This run uses the ASAP7 PDK with modified .lib files. The gates' delay, capacitance and power values were changed, so the results differ from those of the original ASAP7. The other PDK files (.lef, .gds, wire RC) are unchanged.

[src/rtl/baccarat_pkg.sv]
// Shared definitions for the baccarat deal sequencer: state encoding,
// score width and the drawing thresholds used by the round controller.
package baccarat_pkg;

    localparam int SCORE_W = 4;
    localparam logic [SCORE_W-1:0] NATURAL   = 4'd8;
    localparam logic [SCORE_W-1:0] DRAW_MAX  = 4'd5;

    typedef enum logic [3:0] {
        IDLE      = 4'd0,
        P1        = 4'd1,
        D1        = 4'd2,
        P2        = 4'd3,
        D2        = 4'd4,
        EVAL      = 4'd5,
        P3        = 4'd6,
        BANK_EVAL = 4'd7,
        D3        = 4'd8,
        SETTLE    = 4'd9,
        RESULT    = 4'd10
    } deal_state_t;

endpackage

[src/rtl/third_card_rule.sv]
// Banker third-card table: decides whether the dealer draws given the
// dealer's two-card total and the player's third card.
module third_card_rule
    import baccarat_pkg::*;
(
    input  logic [SCORE_W-1:0] dscore,
    input  logic [SCORE_W-1:0] pcard3,
    output logic               draw
);

    always_comb begin
        draw = 1'b0;
        case (dscore)
            4'd0, 4'd1, 4'd2: draw = 1'b1;
            4'd3:             draw = (pcard3 != 4'd8);
            4'd4:             draw = (pcard3 >= 4'd2) && (pcard3 <= 4'd7);
            4'd5:             draw = (pcard3 >= 4'd4) && (pcard3 <= 4'd7);
            4'd6:             draw = (pcard3 >= 4'd6) && (pcard3 <= 4'd7);
            default:          draw = 1'b0;
        endcase
    end

endmodule

[src/rtl/deal_sequencer.sv]
// Baccarat round controller: requests cards, steers them into the datapath
// card registers and registers the result lights. Optional win tallies
// are built when DEAL_TALLY_EN is defined.
//
// Handshake: card_req is high in every deal state; a card is consumed on a
// rising edge where card_req and card_ack are both high, and the matching
// load enable is card_req & card_ack so the card register loads on that edge.
module deal_sequencer
    import baccarat_pkg::*;
(
    input  logic               slow_clock,
    input  logic               resetb,
    input  logic               start,
    input  logic               card_ack,
    input  logic [SCORE_W-1:0] pscore,
    input  logic [SCORE_W-1:0] dscore,
    input  logic [SCORE_W-1:0] pcard3,
    output logic               card_req,
    output logic               load_pcard1,
    output logic               load_pcard2,
    output logic               load_pcard3,
    output logic               load_dcard1,
    output logic               load_dcard2,
    output logic               load_dcard3,
    output logic               player_win_light,
    output logic               dealer_win_light,
    output logic               busy,
    output logic               done,
`ifdef DEAL_TALLY_EN
    output logic [7:0]         p_wins,
    output logic [7:0]         d_wins,
    output logic [7:0]         ties,
`endif
    output logic [3:0]         state_dbg
);

    deal_state_t state, next_state;
    logic        banker_draw;
    logic        take;
    logic        enter_result;
    logic        restart;

    third_card_rule u_rule (
        .dscore (dscore),
        .pcard3 (pcard3),
        .draw   (banker_draw)
    );

    assign state_dbg = state;
    assign take      = card_req & card_ack;

    always_ff @(posedge slow_clock or negedge resetb) begin
        if (!resetb) state <= IDLE;
        else         state <= next_state;
    end

    always_comb begin
        next_state = state;
        case (state)
            IDLE, RESULT: if (start) next_state = P1;
            P1:           if (card_ack) next_state = D1;
            D1:           if (card_ack) next_state = P2;
            P2:           if (card_ack) next_state = D2;
            D2:           if (card_ack) next_state = EVAL;
            EVAL: begin
                if (pscore >= NATURAL || dscore >= NATURAL) next_state = RESULT;
                else if (pscore <= DRAW_MAX)                 next_state = P3;
                else if (dscore <= DRAW_MAX)                 next_state = D3;
                else                                         next_state = RESULT;
            end
            P3:           if (card_ack) next_state = BANK_EVAL;
            BANK_EVAL:    next_state = banker_draw ? D3 : RESULT;
            D3:           if (card_ack) next_state = SETTLE;
            SETTLE:       next_state = RESULT;
            default:      next_state = IDLE;
        endcase
    end

    always_comb begin
        card_req    = 1'b0;
        busy        = 1'b1;
        done        = 1'b0;
        case (state)
            P1, D1, P2, D2, P3, D3: card_req = 1'b1;
            IDLE:                   busy     = 1'b0;
            RESULT: begin
                busy = 1'b0;
                done = 1'b1;
            end
            default: ;
        endcase
    end

    always_comb begin
        load_pcard1 = take && (state == P1);
        load_dcard1 = take && (state == D1);
        load_pcard2 = take && (state == P2);
        load_dcard2 = take && (state == D2);
        load_pcard3 = take && (state == P3);
        load_dcard3 = take && (state == D3);
    end

    assign restart      = start && (state == IDLE || state == RESULT);
    assign enter_result = (next_state == RESULT) && (state != RESULT);

    // Lights capture the final totals on the edge that enters RESULT.
    always_ff @(posedge slow_clock or negedge resetb) begin
        if (!resetb) begin
            player_win_light <= 1'b0;
            dealer_win_light <= 1'b0;
        end else if (restart) begin
            player_win_light <= 1'b0;
            dealer_win_light <= 1'b0;
        end else if (enter_result) begin
            player_win_light <= (pscore >= dscore);
            dealer_win_light <= (dscore >= pscore);
        end
    end

`ifdef DEAL_TALLY_EN
    always_ff @(posedge slow_clock or negedge resetb) begin
        if (!resetb) begin
            p_wins <= 8'd0;
            d_wins <= 8'd0;
            ties   <= 8'd0;
        end else if (enter_result) begin
            if (pscore > dscore) begin
                if (p_wins != 8'hFF) p_wins <= p_wins + 8'd1;
            end else if (dscore > pscore) begin
                if (d_wins != 8'hFF) d_wins <= d_wins + 8'd1;
            end else begin
                if (ties != 8'hFF) ties <= ties + 8'd1;
            end
        end
    end
`endif

endmodule
[config.mk]
export PLATFORM = asap7
export DESIGN_NAME = deal_sequencer
export DESIGN_NICKNAME = d
export VERILOG_FILES = /design/src/rtl/baccarat_pkg.sv /design/src/rtl/third_card_rule.sv /design/src/rtl/deal_sequencer.sv
export SDC_FILE = /design/constraint.sdc
export NUM_CORES = 1
export LEC_CHECK = 0
export BC_NLDM_LIB_FILES = /design/modified/asap7sc7p5t_AO_RVT_FF_nldm_211120.lib /design/modified/asap7sc7p5t_INVBUF_RVT_FF_nldm_220122.lib /design/modified/asap7sc7p5t_OA_RVT_FF_nldm_211120.lib /design/modified/asap7sc7p5t_SIMPLE_RVT_FF_nldm_211120.lib /design/modified/asap7sc7p5t_SEQ_RVT_FF_nldm_220123.lib
export BUFFER_PORTS_ARGS = -buffer_cell BUFx2_ASAP7_75t_R
export CAP_MARGIN = 20
export CORE_MARGIN = 1
export CORE_UTILIZATION = 55
export CORNER = BC
export CTS_BUF_LIST = BUFx8_ASAP7_75t_R
export DETAILED_ROUTE_END_ITERATION = 7
export PLACE_DENSITY = 0.85
export SETUP_SLACK_MARGIN = 5.0
export SYNTH_ARGS = -nofsm -noshare
export SYNTH_HDL_FRONTEND = slang
export SYNTH_HIERARCHICAL = 1
export SYNTH_MINIMUM_KEEP_SIZE = 0
export SYNTH_SLANG_ARGS = --single-unit
[constraint.sdc]
# times in ps, capacitances in fF
create_clock -name slow_clock -period 292 [get_ports slow_clock]
set_input_delay 43.8 -clock slow_clock [delete_from_list [all_inputs] [get_ports slow_clock]]
set_output_delay 43.8 -clock slow_clock [all_outputs]
set_load 3 [all_outputs]
[asap7_excerpts/config.mk]
# Some lines of asap7/config.mk
# The design's config.mk overrides what is set with ?=.
export DONT_USE_CELLS          = *x1p*_ASAP7* *xp*_ASAP7*
export DONT_USE_CELLS          += SDF* ICG*
export IO_PLACER_H             ?= M4
export IO_PLACER_V             ?= M5
export MIN_ROUTING_LAYER       ?= M2
export MIN_CLK_ROUTING_LAYER   ?= M4
export MAX_ROUTING_LAYER       ?= M7
[asap7_excerpts/tech.lef]
# Some lines of asap7/lef/asap7_tech_1x_201209.lef
LAYER M1
  TYPE ROUTING ;
  DIRECTION VERTICAL ;
  PITCH 0.036 ;
  WIDTH 0.018 ;
END M1
LAYER M2
  TYPE ROUTING ;
  DIRECTION HORIZONTAL ;
  WIDTH 0.018 ;
  PITCH 0.045 0.036 ;
END M2
LAYER M3
  TYPE ROUTING ;
  DIRECTION VERTICAL ;
  PITCH 0.036 ;
  WIDTH 0.018 ;
END M3
LAYER M4
  TYPE ROUTING ;
  DIRECTION HORIZONTAL ;
  PITCH 0.048 ;
  WIDTH 0.024 ;
END M4
LAYER M5
  TYPE ROUTING ;
  DIRECTION VERTICAL ;
  PITCH 0.048 ;
  WIDTH 0.024 ;
END M5
LAYER M6
  TYPE ROUTING ;
  DIRECTION HORIZONTAL ;
  PITCH 0.064 ;
  WIDTH 0.032 ;
END M6
LAYER M7
  TYPE ROUTING ;
  DIRECTION VERTICAL ;
  PITCH 0.064 ;
  WIDTH 0.032 ;
  TYPE ROUTING ;
  DIRECTION VERTICAL ;
END M7
# Some lines of asap7/lef/asap7sc7p5t_28_R_1x_220121a.lef
SITE asap7sc7p5t
  CLASS CORE ;
  SIZE 0.054 BY 0.270 ;
END asap7sc7p5t
[asap7_excerpts/setRC.tcl]
# Some lines of asap7/setRC.tcl
# Resistance in kohm and capacitance in fF, per um of wire. Final timing uses extracted values instead.
set_layer_rc -layer M2 -resistance 4.62311E-02 -capacitance 1.84542E-01
set_layer_rc -layer M3 -resistance 3.63251E-02 -capacitance 1.53955E-01
set_layer_rc -layer M4 -resistance 2.03083E-02 -capacitance 1.89434E-01
set_layer_rc -layer M5 -resistance 1.93005E-02 -capacitance 1.71593E-01
set_layer_rc -layer M6 -resistance 1.18619E-02 -capacitance 1.76146E-01
set_layer_rc -layer M7 -resistance 1.25311E-02 -capacitance 1.47030E-01
set_wire_rc -signal -resistance 3.23151E-02 -capacitance 1.73323E-01
set_wire_rc -clock -resistance 5.13971E-02 -capacitance 1.44549E-01
[asap7_excerpts/modified/cells.lib]
/* modified .lib: these are not the original PDK's values */
/* Excerpt of the modified library that the flow read. Cells: for some kinds of gate, the type with
   the most instances after synthesis of the first run. It also covers part of the worst setup path
   after layout of the first run. Delay tables are given for some arcs of that path, cut to the rows
   and columns near its slews and loads. Where several tables fit an arc's edges, the slowest sets
   its delay; tables that set no delay on this path are left out. Further tables are examples, with
   their first few index points only. All files have the units and conditions of the first.
   Everything else is left out. */
/* /design/modified/asap7sc7p5t_AO_RVT_FF_nldm_211120.lib (modified) */
library (asap7sc7p5t_AO_RVT_FF_nldm_211120) {
  delay_model : table_lookup;
  capacitive_load_unit (1,ff);
  leakage_power_unit : "1pW";
  time_unit : "1ps";
  voltage_unit : "1V";
  nom_voltage : 0.77;
  lu_table_template (delay_template_7x7_x1) {
    variable_1 : input_net_transition;
    variable_2 : total_output_net_capacitance;
  }
  cell (AO21x1_ASAP7_75t_R) {
    area : 0.08748;
    leakage_power () {
      value : 104.979;
    }
    pin (Y) {
      direction : output;
      function : "(A1 * A2) + (B)";
    }
    pin (A1) {
      direction : input;
      capacitance : 0.589008;
    }
    pin (A2) {
      direction : input;
      capacitance : 0.602464;
    }
    pin (B) {
      direction : input;
      capacitance : 0.60274;
    }
  }
  cell (AO32x1_ASAP7_75t_R) {
    area : 0.11664;
    pin (Y) {
      direction : output;
      function : "(A1 * A2 * A3) + (B1 * B2)";
      timing () {
        related_pin : "B1";
        timing_sense : positive_unate;
        timing_type : combinational;
        when : "(A1 * A2 * !A3 * B2)";
        cell_fall (delay_template_7x7_x1) {
          index_1 ("5, 10");
          index_2 ("0.72, 1.44, 2.88");
          values ( \
            "19.4095, 21.7238, 25.6322", \
            "20.649, 22.9882, 26.8788" \
          );
        }
      }
    }
    pin (A1) {
      direction : input;
      capacitance : 0.528136;
    }
    pin (A2) {
      direction : input;
      capacitance : 0.44625;
    }
    pin (A3) {
      direction : input;
      capacitance : 0.491576;
    }
    pin (B1) {
      direction : input;
      capacitance : 0.461614;
    }
    pin (B2) {
      direction : input;
      capacitance : 0.420935;
    }
  }
}
/* /design/modified/asap7sc7p5t_INVBUF_RVT_FF_nldm_220122.lib (modified) */
library (asap7sc7p5t_INVBUF_RVT_FF_nldm_211120) {
  lu_table_template (delay_template_7x7_x1) {
    variable_1 : input_net_transition;
    variable_2 : total_output_net_capacitance;
  }
  power_lut_template (power_template_7x7_x1) {
    variable_1 : input_transition_time;
    variable_2 : total_output_net_capacitance;
  }
  cell (BUFx2_ASAP7_75t_R) {
    area : 0.0729;
    leakage_power () {
      value : 138.296;
    }
    pin (Y) {
      direction : output;
      function : "A";
      timing () {
        related_pin : "A";
        timing_sense : positive_unate;
        timing_type : combinational;
        cell_fall (delay_template_7x7_x1) {
          index_1 ("5, 10, 20");
          index_2 ("1.44, 2.88, 5.76");
          values ( \
            "9.91237, 11.5481, 14.3715", \
            "11.1244, 12.7614, 15.5632", \
            "13.4374, 15.0808, 17.8845" \
          );
        }
      }
    }
    pin (A) {
      direction : input;
      capacitance : 0.738614;
    }
  }
  cell (INVx1_ASAP7_75t_R) {
    area : 0.04374;
    leakage_power () {
      value : 44.0319;
    }
    pin (Y) {
      direction : output;
      function : "!A";
      timing () {
        related_pin : "A";
        timing_sense : negative_unate;
        timing_type : combinational;
        cell_rise (delay_template_7x7_x1) {
          index_1 ("5, 10");
          index_2 ("0.72, 1.44, 2.88");
          values ( \
            "3.65512, 5.04493, 7.76641", \
            "4.69528, 6.22841, 8.93762" \
          );
        }
      }
      internal_power () {
        related_pin : "A";
        rise_power (power_template_7x7_x1) {
          index_1 ("5, 10");
          index_2 ("0.72, 1.44");
          values ( \
            "0.187337, 0.19294", \
            "0.180373, 0.183745" \
          );
        }
      }
    }
    pin (A) {
      direction : input;
      capacitance : 0.902505;
    }
  }
}
/* /design/modified/asap7sc7p5t_OA_RVT_FF_nldm_211120.lib (modified) */
library (asap7sc7p5t_OA_RVT_FF_nldm_211120) {
  lu_table_template (delay_template_7x7_x1) {
    variable_1 : input_net_transition;
    variable_2 : total_output_net_capacitance;
  }
  cell (OA211x2_ASAP7_75t_R) {
    area : 0.11664;
    leakage_power () {
      value : 163.706;
    }
    pin (Y) {
      direction : output;
      function : "(A1 * B * C) + (A2 * B * C)";
      timing () {
        related_pin : "A1";
        timing_sense : positive_unate;
        timing_type : combinational;
        cell_rise (delay_template_7x7_x1) {
          index_1 ("5, 10");
          index_2 ("1.44, 2.88, 5.76");
          values ( \
            "22.4564, 25.8025, 31.3288", \
            "24.1033, 27.3383, 32.8912" \
          );
        }
      }
    }
    pin (A1) {
      direction : input;
      capacitance : 0.497873;
    }
    pin (A2) {
      direction : input;
      capacitance : 0.524785;
    }
    pin (B) {
      direction : input;
      capacitance : 0.402056;
    }
    pin (C) {
      direction : input;
      capacitance : 0.41148;
    }
  }
}
/* /design/modified/asap7sc7p5t_SIMPLE_RVT_FF_nldm_211120.lib (modified) */
library (asap7sc7p5t_SIMPLE_RVT_FF_nldm_250407) {
  lu_table_template (delay_template_7x7) {
    variable_1 : input_net_transition;
    variable_2 : total_output_net_capacitance;
  }
  power_lut_template (power_template_7x7) {
    variable_1 : input_transition_time;
    variable_2 : total_output_net_capacitance;
  }
  cell (AND4x1_ASAP7_75t_R) {
    area : 0.10206;
    cell_leakage_power : 82.7546;
    leakage_power () {
      value : 82.7546;
    }
    pin (Y) {
      direction : output;
      function : "(A * B * C * D)";
      timing () {
        related_pin : "A";
        timing_sense : positive_unate;
        timing_type : combinational;
        cell_rise (delay_template_7x7) {
          index_1 ("5, 10, 20");
          index_2 ("0.72, 1.44");
          values ( \
            "14.6564, 16.8781", \
            "15.5478, 17.7684", \
            "17.543, 19.7536" \
          );
        }
      }
    }
    pin (A) {
      direction : input;
      capacitance : 0.729925;
    }
    pin (B) {
      direction : input;
      capacitance : 0.681383;
    }
    pin (C) {
      direction : input;
      capacitance : 0.679443;
    }
    pin (D) {
      direction : input;
      capacitance : 0.699362;
    }
  }
  cell (MAJx2_ASAP7_75t_R) {
    area : 0.13122;
    cell_leakage_power : 197.251;
    leakage_power () {
      value : 197.251;
    }
    pin (Y) {
      direction : output;
      function : "(A * B) + (A * C) + (B * C)";
      timing () {
        related_pin : "A";
        timing_sense : positive_unate;
        timing_type : combinational;
        cell_rise (delay_template_7x7) {
          index_1 ("5, 10");
          index_2 ("1.44, 2.88, 5.76");
          values ( \
            "20.4299, 23.5907, 28.9978", \
            "22.2055, 25.3614, 30.7553" \
          );
        }
      }
    }
    pin (A) {
      direction : input;
      capacitance : 0.759102;
    }
    pin (B) {
      direction : input;
      capacitance : 1.4383;
    }
    pin (C) {
      direction : input;
      capacitance : 1.23862;
    }
  }
  cell (NAND2x1_ASAP7_75t_R) {
    area : 0.08748;
    cell_leakage_power : 59.8787;
    leakage_power () {
      value : 59.8787;
    }
    pin (Y) {
      direction : output;
      function : "(!A) + (!B)";
      timing () {
        related_pin : "B";
        timing_sense : negative_unate;
        timing_type : combinational;
        cell_rise (delay_template_7x7) {
          index_1 ("40, 80");
          index_2 ("2.88, 5.76");
          values ( \
            "23.2549, 32.5242", \
            "31.2979, 43.5679" \
          );
        }
      }
      internal_power () {
        related_pin : "B";
        rise_power (power_template_7x7) {
          index_1 ("5, 10, 20");
          index_2 ("0.72, 1.44, 2.88");
          values ( \
            "0.31856, 0.348289, 0.375491", \
            "0.290546, 0.316339, 0.34634", \
            "0.280642, 0.296072, 0.316773" \
          );
        }
      }
    }
    pin (A) {
      direction : input;
      capacitance : 1.35951;
    }
    pin (B) {
      direction : input;
      capacitance : 1.36149;
    }
  }
  cell (NOR2x1_ASAP7_75t_R) {
    area : 0.08748;
    cell_leakage_power : 79.3601;
    leakage_power () {
      value : 79.3601;
    }
    pin (Y) {
      direction : output;
      function : "(!A * !B)";
      timing () {
        related_pin : "A";
        timing_sense : negative_unate;
        timing_type : combinational;
        cell_rise (delay_template_7x7) {
          index_1 ("5, 10, 20");
          index_2 ("0.72, 1.44, 2.88");
          values ( \
            "5.28561, 6.75721, 9.63547", \
            "6.23502, 7.75359, 10.6463", \
            "7.45817, 9.26872, 12.4829" \
          );
        }
      }
    }
    pin (A) {
      direction : input;
      capacitance : 1.31822;
    }
    pin (B) {
      direction : input;
      capacitance : 1.33607;
    }
  }
  cell (OR2x2_ASAP7_75t_R) {
    area : 0.08748;
    cell_leakage_power : 156.995;
    leakage_power () {
      value : 156.995;
    }
    pin (Y) {
      direction : output;
      function : "(A) + (B)";
      timing () {
        related_pin : "B";
        timing_sense : positive_unate;
        timing_type : combinational;
        cell_rise (delay_template_7x7) {
          index_1 ("20, 40, 80");
          index_2 ("2.88, 5.76");
          values ( \
            "15.5249, 18.7186", \
            "18.5488, 21.7939", \
            "22.5535, 25.8535" \
          );
        }
      }
    }
    pin (A) {
      direction : input;
      capacitance : 0.631531;
    }
    pin (B) {
      direction : input;
      capacitance : 0.629246;
    }
  }
  cell (TIEHIx1_ASAP7_75t_R) {
    area : 0.04374;
    cell_leakage_power : 1.02052;
    leakage_power () {
      value : 1.02052;
    }
    pin (H) {
      direction : output;
      function : "1";
    }
  }
  cell (XNOR2x2_ASAP7_75t_R) {
    area : 0.16038;
    cell_leakage_power : 189.869;
    leakage_power () {
      value : 189.869;
    }
    pin (Y) {
      direction : output;
      function : "(A * B) + (!A * !B)";
      timing () {
        related_pin : "A";
        timing_sense : non_unate;
        timing_type : combinational;
        cell_rise (delay_template_7x7) {
          index_1 ("5, 10");
          index_2 ("1.44, 2.88, 5.76");
          values ( \
            "17.2103, 19.0922, 22.471", \
            "18.1693, 20.0557, 23.4311" \
          );
        }
      }
    }
    pin (A) {
      direction : input;
      capacitance : 1.34198;
    }
    pin (B) {
      direction : input;
      capacitance : 1.25778;
    }
  }
}
/* /design/modified/asap7sc7p5t_SEQ_RVT_FF_nldm_220123.lib (modified) */
library (asap7sc7p5t_SEQ_RVT_FF_nldm_220123) {
  lu_table_template (delay_template_7x7) {
    variable_1 : input_net_transition;
    variable_2 : total_output_net_capacitance;
  }
  power_lut_template (passive_power_template_7x1) {
    variable_1 : input_transition_time;
  }
  cell (DFFASRHQNx1_ASAP7_75t_R) {
    area : 0.37908;
    leakage_power () {
      value : 297.447;
    }
    pin (QN) {
      direction : output;
      function : "IQN";
      timing () {
        related_pin : "CLK";
        timing_sense : non_unate;
        timing_type : rising_edge;
        cell_fall (delay_template_7x7) {
          index_1 ("5, 10");
          index_2 ("11.52, 23.04, 46.08");
          values ( \
            "53.225, 73.7472, 113.407", \
            "54.3605, 74.8651, 114.511" \
          );
        }
      }
    }
    pin (CLK) {
      direction : input;
      capacitance : 0.452837;
      internal_power () {
        when : "(!D * !RESETN * !SETN * !QN)";
        rise_power (passive_power_template_7x1) {
          index_1 ("5, 10");
          values ( \
            "0.42147, 0.415372" \
          );
        }
      }
    }
    pin (D) {
      direction : input;
      capacitance : 0.561086;
    }
    pin (RESETN) {
      direction : input;
      capacitance : 0.722618;
    }
    pin (SETN) {
      direction : input;
      capacitance : 1.04801;
    }
    ff (IQN,IQNN) {
      clear : "!SETN";
      clocked_on : "CLK";
      next_state : "!D";
      preset : "!RESETN";
    }
  }
}
Results with the modified .lib:
======== The excerpt's cells in the synthesized netlist of the first run ========
cells by type
  library cell      number  total area (µm²)
  INVx1             14      0.612
  NAND2x1           8       0.700
  DFFASRHQNx1       6       2.274
  AND4x1            6       0.612
  AO21x1            6       0.525
  MAJx2             4       0.525
  AO32x1            4       0.467
  XNOR2x2           3       0.481
  OA211x2           2       0.233
  NOR2x1            2       0.175
  OR2x2             2       0.175
  BUFx2             2       0.146
  TIEHIx1           1       0.044
  other types (17)  30      3.222
  total             90      10.191

======== Slew, load and delay along the final worst setup path of the first run ========
With extracted wires. A load is pins plus wire; the timer also models wire resistance, so a delay can differ from the table's value at that load.
start of the path
  kind .................................... reg-to-output
  clock arrival at the launching flip-flop .. 22.8 ps
arc by arc
  library cell  arc      edges       wire delay to the input (ps)  slew at the input (ps)  fanout  output load (fF)  cell delay (ps)  output arrival (ps)
  DFFASRHQNx1   CLK->QN  rise->fall  0.0                           5.1                     8       12.79             54.0             76.8
  NAND2x1       B->Y     fall->rise  1.0                           58.2                    3       3.27              28.2             106.0
  OR2x2         B->Y     rise->rise  0.3                           34.3                    2       2.91              17.6             124.0
  NAND2x1       B->Y     rise->fall  0.2                           10.5                    1       0.55              6.0              130.2
  AO32x1        B1->Y    fall->fall  0.0                           8.6                     1       0.83              20.6             150.8
  BUFx2         A->Y     fall->fall  0.1                           9.4                     1       3.17              12.7             163.6
end of the path
  arrival time ............................ 164.0 ps
  data required time ...................... 248.2 ps
  slack ................................... 84.2 ps

Results with the modified .lib:
==> results of run 1 <==
-- synthesized netlist by cell type, types with 2 or more instances --
cell / count / area [um2]
INVx2: 3 / 0.1750
OA21x2: 2 / 0.2041
AO32x1: 4 / 0.4666
OR2x2: 2 / 0.1750
BUFx2: 2 / 0.1458
DFFASRHQNx1: 6 / 2.274
NAND2x1: 8 / 0.6998
NOR2x1: 2 / 0.1750
OA211x2: 2 / 0.2333
AND2x2: 5 / 0.4374
AOI21x1: 3 / 0.3499
MAJx2: 4 / 0.5249
AO21x1: 6 / 0.5249
AND3x1: 5 / 0.4374
INVx1: 14 / 0.6124
AND4x1: 6 / 0.6124
XNOR2x2: 3 / 0.4811
-- routing by layer --
layer	routed length, um	global-route usage (%)	vias up
M4	17	2.887	24
M1	-	-	373
M2	72	13.33	485
M3	101	11.65	55
M5	18	5.479	0
M6	0	0	0
M7	0	0	-
-- report_power, final --
group	leakage [nW]	switching [mW]	internal [mW]
Combinational	9.16	0.117	0.129
Clock	0.726	0.0132	0.0482
Sequential	1.02	0.0467	0.0624
-- per-stage QoR --
| step | instances | utilization, % | setup slack (ps) | area [um2] |
|---|---|---|---|---|
| 6_report | 154 | 78.82 | 84.18 | 13.62 |
| 5_1_grt | 154 | 78.82 | 80.77 | 13.62 |
| 4_1_cts | 154 | 78.82 | 85.25 | 13.62 |
| 3_5_place_dp | 151 | 75.78 | 84.02 | 13.09 |
| 3_3_place_gp | 151 | 75.78 | 86.31 | 13.09 |
| 2_1_floorplan | 95 | - | 99.92 | 10.41 |
-- worst max-delay path, cell delays in order (launching register included) --
cell and delay, ps:
DFFASRHQNx1 54, NAND2x1 28, OR2x2 18, NAND2x1 6, AO32x1 21, BUFx2 13
-- sequential cells by signal, indices dropped and copies added, names as in the netlist --
name              count
player_win_light      1
dealer_win_light      1
state_dbg             4
-- kinds of logic after synthesis --
logic type	synth area share, %
flip-flops	22.32
adder cells (fa/ha/maj)	5.150
buffers and inverters	12.59
AO/OA/AOI/OAI	25.18
AND/OR/NAND/NOR	29.61
XOR/XNOR	4.721
other	0.4292
-- cell type report --
cell class / count / share of cell area [%]
multi-input combinational: 61 / 48.39
tie: 6 / 1.927
sequential: 6 / 16.70
clock buffer: 3 / 3.854
inverter: 18 / 6.638
timing repair buffer: 30 / 16.06
tap: 30 / 6.424
-- worst max path at each step --
stage,endpoint,slack (ps),cells past startpoint
after global routing,card_req,81,5
after CTS,card_req,85,5
final,card_req,84,5
after global placement,player_win_light,86,10
after floorplan,player_win_light,100,9
after detailed placement,player_win_light,84,10
==> metrics.md, run 1 <==
| Metric | Value |
|---|---|
| Max_cap viols | `0` |
| Top FF cell, synth | `DFFASRHQNx1` |
| WP data arrival | `164 ps` |
| I/O Pins | `31` |
| Worst r2r path cells | `6` |
| Worst vdd ir | `between 8 and 9 mV` |
| Setup Skew | `0.5050 ps` |
| Crit share post-route | `just over 70%` |
| Sink Count | `6` |
| CTS buffer count | `3` |
| Area of the multi-input gates | `roughly 6.6 um2` |
| Num rows | `15` |
| Min cycle time layout | `roughly 210 ps` |
| Crit. Startpoint | `state_dbg[1]` |
| Final Slew Violations | `0` |
| Lkg Pwr | `about 11 nW` |
| H-tree depth | `1` |
| Via density per instance | `between 6 and 7` |
| Status | `completed` |
| YS warnings | `33` |
| Post-synthesis register bit count | `6` |
| Clock Tree Buf Depth | `2` |
| Vias in the first global route | `slightly below 900` |
| Worst-path clk slew | `between 5 and 6 ps` |
| Setup violators final | `0` |
| Post-Syn Area | `approximately 10 um2` |
| IO Port Bufs | `30` |
| Core ar. | `between 15 and 20 um2` |
| DR vias | `937` |
| Post-cts repair resize count | `0` |
| Worst setup EP type | `primary output` |
| Overflow after GRT | `0` |
| Critical path launch point type | `register` |
| Synth cell types | `30` |
| Worst slew pin tran | `approximately 69 ps` |
| Register-to-register path setup slack | `90 ps` |
| Initial DRT Pass Iterations | `2` |
| Die Y | `roughly 6.3 um` |
| Die footprint | `just under 40 um2` |
| Post-route ant nets | `0` |
| Worst r2r dst | `player_win_light` |
| Number of nets in the layout | `142` |
| Total track usage | `6.687%` |
| P&R area growth vs syn | `33.62%` |
| Peak Freq | `roughly 4800 MHz` |
| Die Wd | `around 6.3 um` |
| Reg2Reg Launch Point | `state_dbg[1]` |
| Data required, critical path | `248 ps` |
| Postcts setup bufs | `0` |
| Syn_area_per_cell | `0.1132 um2` |
| First-pass GRT wire length | `346 um` |
| Largest net degree at the start of global routing | `15` |
| Hold Crit Class | `in2async` |
| Share of layout cells above drive strength 1 | `a little under half` |
| Async SR Flop Fraction | `100.0%` |
| Worst hold slack | `between 15 and 20 ps` |
| DRC viols | `0` |
| Wire length per cell | `1.364 um` |
| Initial DRC count | `18` |
| Power Density | `between 30,000 and 40,000 nW/um2` |
| Clock Latency Late Sink | `approximately 23 ps` |
| Post-detail-place hpwl | `178.6 um` |
| Commonest non-fill, non-tap cells in the layout | `30 x BUFx2, 14 x INVx1, 8 x NAND2x1` |
| Crit path max fanout | `8` |
| Register area share after synthesis | `~22%` |
| Hold-fix buffer count after cts | `0` |
| Worst slew margin | `78.49%` |
| ANT cells | `0` |
| Root Buffer | `BUFx8` |
| Fin. Hold Viols | `0` |
| Unrepaired setup endpoints after global routing | `no` |
| Final Wtd Congestion | `about 0.47` |
| CTS tree | `built` |
| Setup TNS | `0 ps` |
| Most common cell after layout, fill and taps aside | `BUFx2` |
| Drt total wl | `210 um` |
| Synth Instances | `90` |
| Crit Path Class | `reg2out` |
| Fill cells | `96` |
| PnR Total Power | `~420 uW` |
| Sequential Area | `between 2 and 2.5 um2` |
| Initial Utilization | `between 50% and 60%` |
Note: power is estimated with default switching activity, not from simulation.
==> run 2: changes to the inputs <==
--- a/config.mk
+++ b/config.mk
@@ -5,15 +5,16 @@
 export SDC_FILE = /design/constraint.sdc
 export NUM_CORES = 1
 export LEC_CHECK = 0
+export ABC_AREA = 1
 export BC_NLDM_LIB_FILES = /design/modified/asap7sc7p5t_AO_RVT_FF_nldm_211120.lib /design/modified/asap7sc7p5t_INVBUF_RVT_FF_nldm_220122.lib /design/modified/asap7sc7p5t_OA_RVT_FF_nldm_211120.lib /design/modified/asap7sc7p5t_SIMPLE_RVT_FF_nldm_211120.lib /design/modified/asap7sc7p5t_SEQ_RVT_FF_nldm_220123.lib
 export BUFFER_PORTS_ARGS = -buffer_cell BUFx2_ASAP7_75t_R
 export CAP_MARGIN = 20
 export CORE_MARGIN = 1
-export CORE_UTILIZATION = 55
+export CORE_UTILIZATION = 53
 export CORNER = BC
 export CTS_BUF_LIST = BUFx8_ASAP7_75t_R
 export DETAILED_ROUTE_END_ITERATION = 7
-export PLACE_DENSITY = 0.85
+export PLACE_DENSITY = 0.81
 export SETUP_SLACK_MARGIN = 5.0
 export SYNTH_ARGS = -nofsm -noshare
 export SYNTH_HDL_FRONTEND = slang
==> constraint.sdc (replaced) <==
# times in ps, capacitances in fF
create_clock -name slow_clock -period 205 [get_ports slow_clock]
set_input_delay 30.75 -clock slow_clock [delete_from_list [all_inputs] [get_ports slow_clock]]
set_output_delay 30.75 -clock slow_clock [all_outputs]
set_load 3 [all_outputs]
Results with the modified .lib:
==> metrics.md, run 2 <==
| Metric | Value |
|---|---|
| Worst-path clk slew | `5 ps (about the same)` |
| Post-cts repair resize count | `0 (unchanged)` |
| Most common cell after layout, fill and taps aside | `BUFx2` |
| Setup violators final | `0 (unchanged)` |
| Die Wd | `6.694 um (+6.2%)` |
| CP Cell Sequence | `INVx4 > NOR2x2 > AO22x1 > INVx1 > OA21x2 > INVx1 > BUFx2` |
| Post-route ant nets | `0 (unchanged)` |
| Core ar. | `21.32 um2 (+23%)` |
| Synth top cells by count | `23 x INVx1, 12 x NOR2x1, 10 x AND3x1, 7 x NOR2x2, 6 x DFFASRHQNx1` |
| Initial DRC count | `11 (-7)` |
| WP data arrival | `160 ps (-4 ps)` |
| Highest-delay cell along the critical path | `DFFASRHQNx1` |
| Sink Count | `6 (unchanged)` |
| Postcts setup bufs | `0 (unchanged)` |
| DRT M2 WL | `74 um (+2.8%)` |
| Number of nets in the layout | `163 (+15%)` |
| Peak Freq | `around 5200 MHz` |
| Worst setup EP type | `primary output` |
| Min cycle time layout | `around 190 ps` |
| CTS buffer count | `3 (unchanged)` |
| Final Wtd Congestion | `0.5341 (+13%)` |
| P&R area growth vs syn | `33.08%` |
| Clock Tree Buf Depth | `2 (unchanged)` |
| Worst slew margin | `82.55% (+4.1 points)` |
| Root Buffer | `BUFx8` |
| Most frequent CP cell | `INVx1` |
| Total track usage | `6.751% (+0.064 points)` |
| Post-Syn Area | `11.68 um2 (+15%)` |
| Crit path max fanout | `6 (-2)` |
| Post-detail-place hpwl | `203.5 um (+14%)` |
| Largest family of logic cells by synthesized area | `simple AND/OR/NAND/NOR gates` |
| Die Y | `6.694 um (+6.2%)` |
| Finished Core Util | `72.91% (-5.9 points)` |
| Adder-cell area share of the yosys netlist | `1.124% (-4.0 points)` |
| Max reg flops | `4 (unchanged)` |
| Worst vdd ir | `12.76 mV (+59%)` |
| Wire length per cell | `1.218 um (-11%)` |
| Share of layout cells above drive strength 1 | `43.45% (-4.1 points)` |
| Largest net degree at the start of global routing | `8 (-7)` |
| Most numerous cell in the Yosys netlist | `INVx1` |
| Unrepaired setup endpoints after global routing | `no` |
| Largest area contributor in the netlist | `DFFASRHQNx1` |
| Synth Instances | `107 (+19%)` |
| Fill cells | `127 (+32%)` |
| Status | `completed` |
| Power Density | `43,140 nW/um2 (+41%)` |
| Worst hold slack | `5.639 ps (-12.36 ps)` |
| Num rows | `17 (+2)` |
| Async SR Flop Fraction | `100.0% (unchanged)` |
| M4 wire length | `23 um (+35%)` |
| Vias in the first global route | `996 (+14%)` |
| Crit path largest cell delay | `49 ps (-5 ps)` |
| I/O Pins | `31 (unchanged)` |
| Synth area leaders | `DFFASRHQNx1 19%, NOR2x1 9.0%, NOR2x2 8.7%` |
| Critical path launch point type | `register` |
| DRC viols | `0 (unchanged)` |
| Synth cell types | `28 (-6.7%)` |
| Via density per instance | `5.453 (-10%)` |
| H-tree depth | `1 (unchanged)` |
| Critical path's top delay family | `flip-flops` |
| Clock Latency Late Sink | `23 ps (about the same)` |
| DR vias | `976 (+4.2%)` |
| Hold Crit Class | `in2async` |
| Drt total wl | `218 um (+3.8%)` |
| Hold-fix buffer count after cts | `0 (unchanged)` |
| Crit share post-route | `around 93%` |
| Fin. Hold Viols | `0 (unchanged)` |
| CTS tree | `built` |
| Max_cap viols | `0 (unchanged)` |
| M3 Wirelength | `110 um (+8.9%)` |
| Register area share after synthesis | `19.48% (-2.8 points)` |
| Initial Utilization | `54.79% (-4.2 points)` |
| Post-synthesis simple-gate area fraction | `46.07% (+16 points)` |
| Overflow after GRT | `0 (unchanged)` |
| YS warnings | `33 (unchanged)` |
| Top FF cell, synth | `DFFASRHQNx1` |
| Synth top area share | `19.48% (-2.8 points)` |
| Post-synthesis xor/xnor area fraction | `1.373% (-3.3 points)` |
| Data required, critical path | `174 ps (-74 ps)` |
| Crit Path Class | `reg2out` |
| Syn_area_per_cell | `0.1091 um2 (-3.6%)` |
| Post-synthesis register bit count | `6 (unchanged)` |
| Die footprint | `44.81 um2 (+13%)` |
| IO Port Bufs | `30 (unchanged)` |
| Buf+Inv Stages, Crit Path | `4 (+3)` |
| Setup Skew | `0.3457 ps (-0.1593 ps)` |
| Commonest non-fill, non-tap cells in the layout | `30 x BUFx2, 23 x INVx1, 12 x NOR2x1` |
| Final Slew Violations | `0 (unchanged)` |
| ANT cells | `0 (unchanged)` |
| Lkg Pwr | `12.82 nW (+18%)` |
| Worst slew pin tran | `55.84 ps (-12.99 ps)` |
| First-pass GRT wire length | `393 um (+14%)` |
| Setup TNS | `0 ps (unchanged)` |
| Initial DRT Pass Iterations | `2 (unchanged)` |
| Post-synthesis compound-gate area fraction | `17.35% (-7.8 points)` |
[run 2: worst register-to-register path: stages, from the launching register on]
cell,delay (ps)
DFFASRHQNx1,49
INVx4,12
NOR2x2,10
NAND2x2,19
NOR2x1,11
NOR2x1,9
AOI21x1,14
NOR2x1,9
INVx1,5
AOI21x1,8
[run 2: logic make-up after synthesis]
kind of cell             after synthesis
AND/OR/NAND/NOR                       50
AO/OA/AOI/OAI                         17
adder cells (fa/ha/maj)                1
XOR/XNOR                               1
flip-flops                             6
other                                  1
buffers and inverters                 31
[run 2: metrics by stage]
| step | cells | power, mW | worst slack [ps] | cell area (um2) |
|---|---|---|---|---|
| global route | 179 | 0.6927 | 9.596 | 15.54 |
| global placement | 176 | 0.5817 | 30.34 | 15.02 |
| finish | 179 | 0.6705 | 14.34 | 15.54 |
| floorplan | 112 | 0.5010 | 47.29 | 11.90 |
| detailed placement | 176 | 0.5870 | 26.36 | 15.02 |
| CTS | 179 | 0.6736 | 15.26 | 15.54 |
[run 2: final cells by class]
class | count | area [um2] | share of cell area (%)
repair buffers | 31 | 2.274 | 14.63
tie cells | 6 | 0.2624 | 1.689
inverters | 30 | 1.516 | 9.756
well taps | 34 | 0.9914 | 6.379
clock buffers | 3 | 0.5249 | 3.377
flip-flops and latches | 6 | 2.274 | 14.63
multi-input cells | 69 | 7.698 | 49.53
[run 2: worst paths after layout]
path / start / to / slack [ps] / cells after the start
worst max-delay path: state_dbg[3] / card_req / 14 / 7
worst min-delay path: resetb / state_dbg[0] / 6 / 1
worst max register to register: state_dbg[3] / dealer_win_light / 48 / 9
worst min register to register: player_win_light / player_win_light / 42 / 3
max in group asynchronous: resetb / dealer_win_light / 192 / 1
min in group slow_clock: start / dealer_win_light / 29 / 4
[run 2: layer usage]
metal / up-vias / part of all wire (%) / global-route usage, %
M1: 400 / - / -
M3: 52 / 50 / 14.24
M4: 13 / 11 / 3.207
M6: 0 / 0 / 0
M7: - / 0 / 0
M5: 0 / 4.1 / 2.488
M2: 511 / 34 / 13.02
[run 2: report_power, final]
group | leakage, nW | internal, mW | switching (mW)
registers | 1.02 | 0.0864 | 0.0424
logic | 11.1 | 0.204 | 0.252
clock network | 0.726 | 0.0686 | 0.0172
total | 12.8 | 0.359 | 0.311
==> run 3: changes to the inputs <==
--- a/config.mk
+++ b/config.mk
@@ -10,11 +10,11 @@
 export BUFFER_PORTS_ARGS = -buffer_cell BUFx2_ASAP7_75t_R
 export CAP_MARGIN = 20
 export CORE_MARGIN = 1
-export CORE_UTILIZATION = 53
+export CORE_UTILIZATION = 51
 export CORNER = BC
-export CTS_BUF_LIST = BUFx8_ASAP7_75t_R
+export CTS_BUF_LIST = BUFx16f_ASAP7_75t_R
 export DETAILED_ROUTE_END_ITERATION = 7
-export PLACE_DENSITY = 0.81
+export PLACE_DENSITY = 0.78
 export SETUP_SLACK_MARGIN = 5.0
 export SYNTH_ARGS = -nofsm -noshare
 export SYNTH_HDL_FRONTEND = slang
Results with the modified .lib:
==> metrics.md, run 3 (same netlist as run 2, synthesis figures left out) <==
| Metric | Value |
|---|---|
| Reg2Reg Launch Point | `state_dbg[0]` |
| Fin. Hold Viols | `0 (unchanged)` |
| WP data arrival | `160 ps (about the same)` |
| CTS tree | `built` |
| Die Y | `6.785 um (+1.4%)` |
| Unrepaired setup endpoints after global routing | `no` |
| Data required, critical path | `174 ps (about the same)` |
| Worst r2r path cells | `7 (-2)` |
| Status | `completed` |
| Setup Skew | `0.7110 ps (+0.3653 ps)` |
| Setup TNS | `0 ps (unchanged)` |
| CTS buffer count | `3 (unchanged)` |
| Min cycle time layout | `190.8 ps (+0.1632 ps)` |
| Via density per instance | `5.253 (-3.7%)` |
| Drt total wl | `212 um (-2.8%)` |
| Initial Utilization | `53.54% (-1.2 points)` |
| CP Cell Sequence | `AND2x2 > AO22x1 > INVx1 > OA21x2 > INVx1 > BUFx2` |
| Worst slew margin | `80.73% (-1.8 points)` |
| Highest-delay cell along the critical path | `DFFASRHQNx1` |
| Sink Count | `6 (unchanged)` |
| Power Density | `47,020 nW/um2 (+9.0%)` |
| P&R area growth vs syn | `36.08%` |
| Critical path launch point type | `register` |
| Final Slew Violations | `0 (unchanged)` |
| Initial DRC count | `19 (+8)` |
| Clock Latency Late Sink | `20 ps (-3 ps)` |
| Share of layout cells above drive strength 1 | `43.06% (-0.39 points)` |
| Worst-path clk slew | `4 ps (about the same)` |
| DR vias | `935 (-4.2%)` |
| Num rows | `17 (unchanged)` |
| Total track usage | `6.828% (+0.077 points)` |
| Hold Crit Class | `in2async` |
| Die footprint | `46.04 um2 (+2.7%)` |
| Setup violators final | `0 (unchanged)` |
| Post-cts repair resize count | `0 (unchanged)` |
| Overflow after GRT | `0 (unchanged)` |
| Worst r2r dst | `dealer_win_light` |
| Crit path max fanout | `8 (+2)` |
| Most common cell after layout, fill and taps aside | `BUFx2` |
| Worst vdd ir | `19.76 mV (+55%)` |
| Most frequent CP cell | `INVx1` |
| Root Buffer | `BUFx16f` |
| Die Wd | `6.785 um (+1.4%)` |
| Wire length per cell | `1.191 um (-2.2%)` |
| Postcts setup bufs | `0 (unchanged)` |
| Post-route ant nets | `0 (unchanged)` |
| Placed cell count | `175 (-0.57%)` |
| IO Port Bufs | `30 (unchanged)` |
| First-pass GRT wire length | `381 um (-3.1%)` |
| Core ar. | `21.81 um2 (+2.3%)` |
| Peak Freq | `5241 MHz (about the same)` |
| Largest net degree at the start of global routing | `9 (+1)` |
| Clock Tree Buf Depth | `2 (unchanged)` |
| H-tree depth | `1 (unchanged)` |
| Crit. Startpoint | `state_dbg[0]` |
| Vias in the first global route | `950 (-4.6%)` |
| Register-to-register path setup slack | `48 ps (about the same)` |
| Post-detail-place hpwl | `190.4 um (-6.4%)` |
| Worst slew pin tran | `61.68 ps (+5.839 ps)` |
| Crit path largest cell delay | `53 ps (+4 ps)` |
| ANT cells | `0 (unchanged)` |
| Crit Path Class | `reg2out` |
| Worst setup EP type | `primary output` |
| PnR Total Power | `747.2 uW (+11%)` |
| Max_cap viols | `0 (unchanged)` |
| Initial DRT Pass Iterations | `2 (unchanged)` |
| Crit share post-route | `93.08% (about the same)` |
| DRC viols | `0 (unchanged)` |
| Finished Layout Cells | `178 (-0.56%)` |
| Final Wtd Congestion | `0.4886 (-8.5%)` |
| Commonest non-fill, non-tap cells in the layout | `30 x BUFx2, 23 x INVx1, 12 x NOR2x1` |
| Number of nets in the layout | `162 (-0.61%)` |
| Hold-fix buffer count after cts | `0 (unchanged)` |
| Max reg flops | `4 (unchanged)` |
| I/O Pins | `31 (unchanged)` |
| Lkg Pwr | `13.54 nW (+5.6%)` |
-- run 3: cell count changes in the layout (fill, tap and decap cells not counted) --
| cell | delta |
|---|---|
| BUFx16f | +3 |
| BUFx8 | -3 |
| BUFx3 | -1 |
-- run 3: routing by layer --
metal  wire length (um)  share of wire, %  vias to the layer above  GRT usage (%)
M7                    0                 0                        -              0
M6                    0                 0                        0              0
M5                   12               5.7                        0          3.547
M4                   23                11                       14          4.235
M3                  104                49                       42          13.55
M2                   72                34                      481          12.28
M1                    -                 -                      398              -
-- run 3: worst max-delay path by stage --
stage | to | slack [ps] | cells past startpoint
2_1_floorplan | player_win_light | 47 | 13
3_3_place_gp | player_win_light | 27 | 14
3_5_place_dp | player_win_light | 27 | 14
4_1_cts | card_req | 16 | 6
5_1_grt | card_req | 11 | 6
6_report | card_req | 14 | 6
-- run 3: layout make-up --
class | count | area (um2)
Multi-Input combinational cell | 69 | 7.698
Sequential cell | 6 | 2.274
Timing Repair Buffer | 30 | 2.187
Tie cell | 6 | 0.2624
Fill cell | 132 | 5.919
Tap cell | 34 | 0.9914
Clock buffer | 3 | 0.9623
Inverter | 30 | 1.516
-- run 3: power by group --
part	switching [mW]	leakage [nW]	total, mW	internal [mW]
clock	0.0305	1.56	0.169	0.138
sequential	0.0571	1.02	0.144	0.0866
combinational	0.235	11.0	0.435	0.200
total	0.323	13.5	0.747	0.425
-- run 3: critical path, delay by kind of cell (launching register included) --
kind,cells,cell delay (ps)
flip-flops,1,53
buffers and inverters,3,23
AO/OA/AOI/OAI,2,38
AND/OR/NAND/NOR,1,23
-- run 3: stage by stage --
step	setup slack, ps	hold WS (ps)	utilization [%]	area (um2)
finish	14.18	8.743	72.86	15.89
global route	11.37	8.875	72.86	15.89
CTS	16.32	8.294	72.86	15.89
detailed placement	26.64	29.74	68.45	14.93
global placement	27.12	29.61	68.45	14.93
floorplan	47.29	18.24	-	11.90
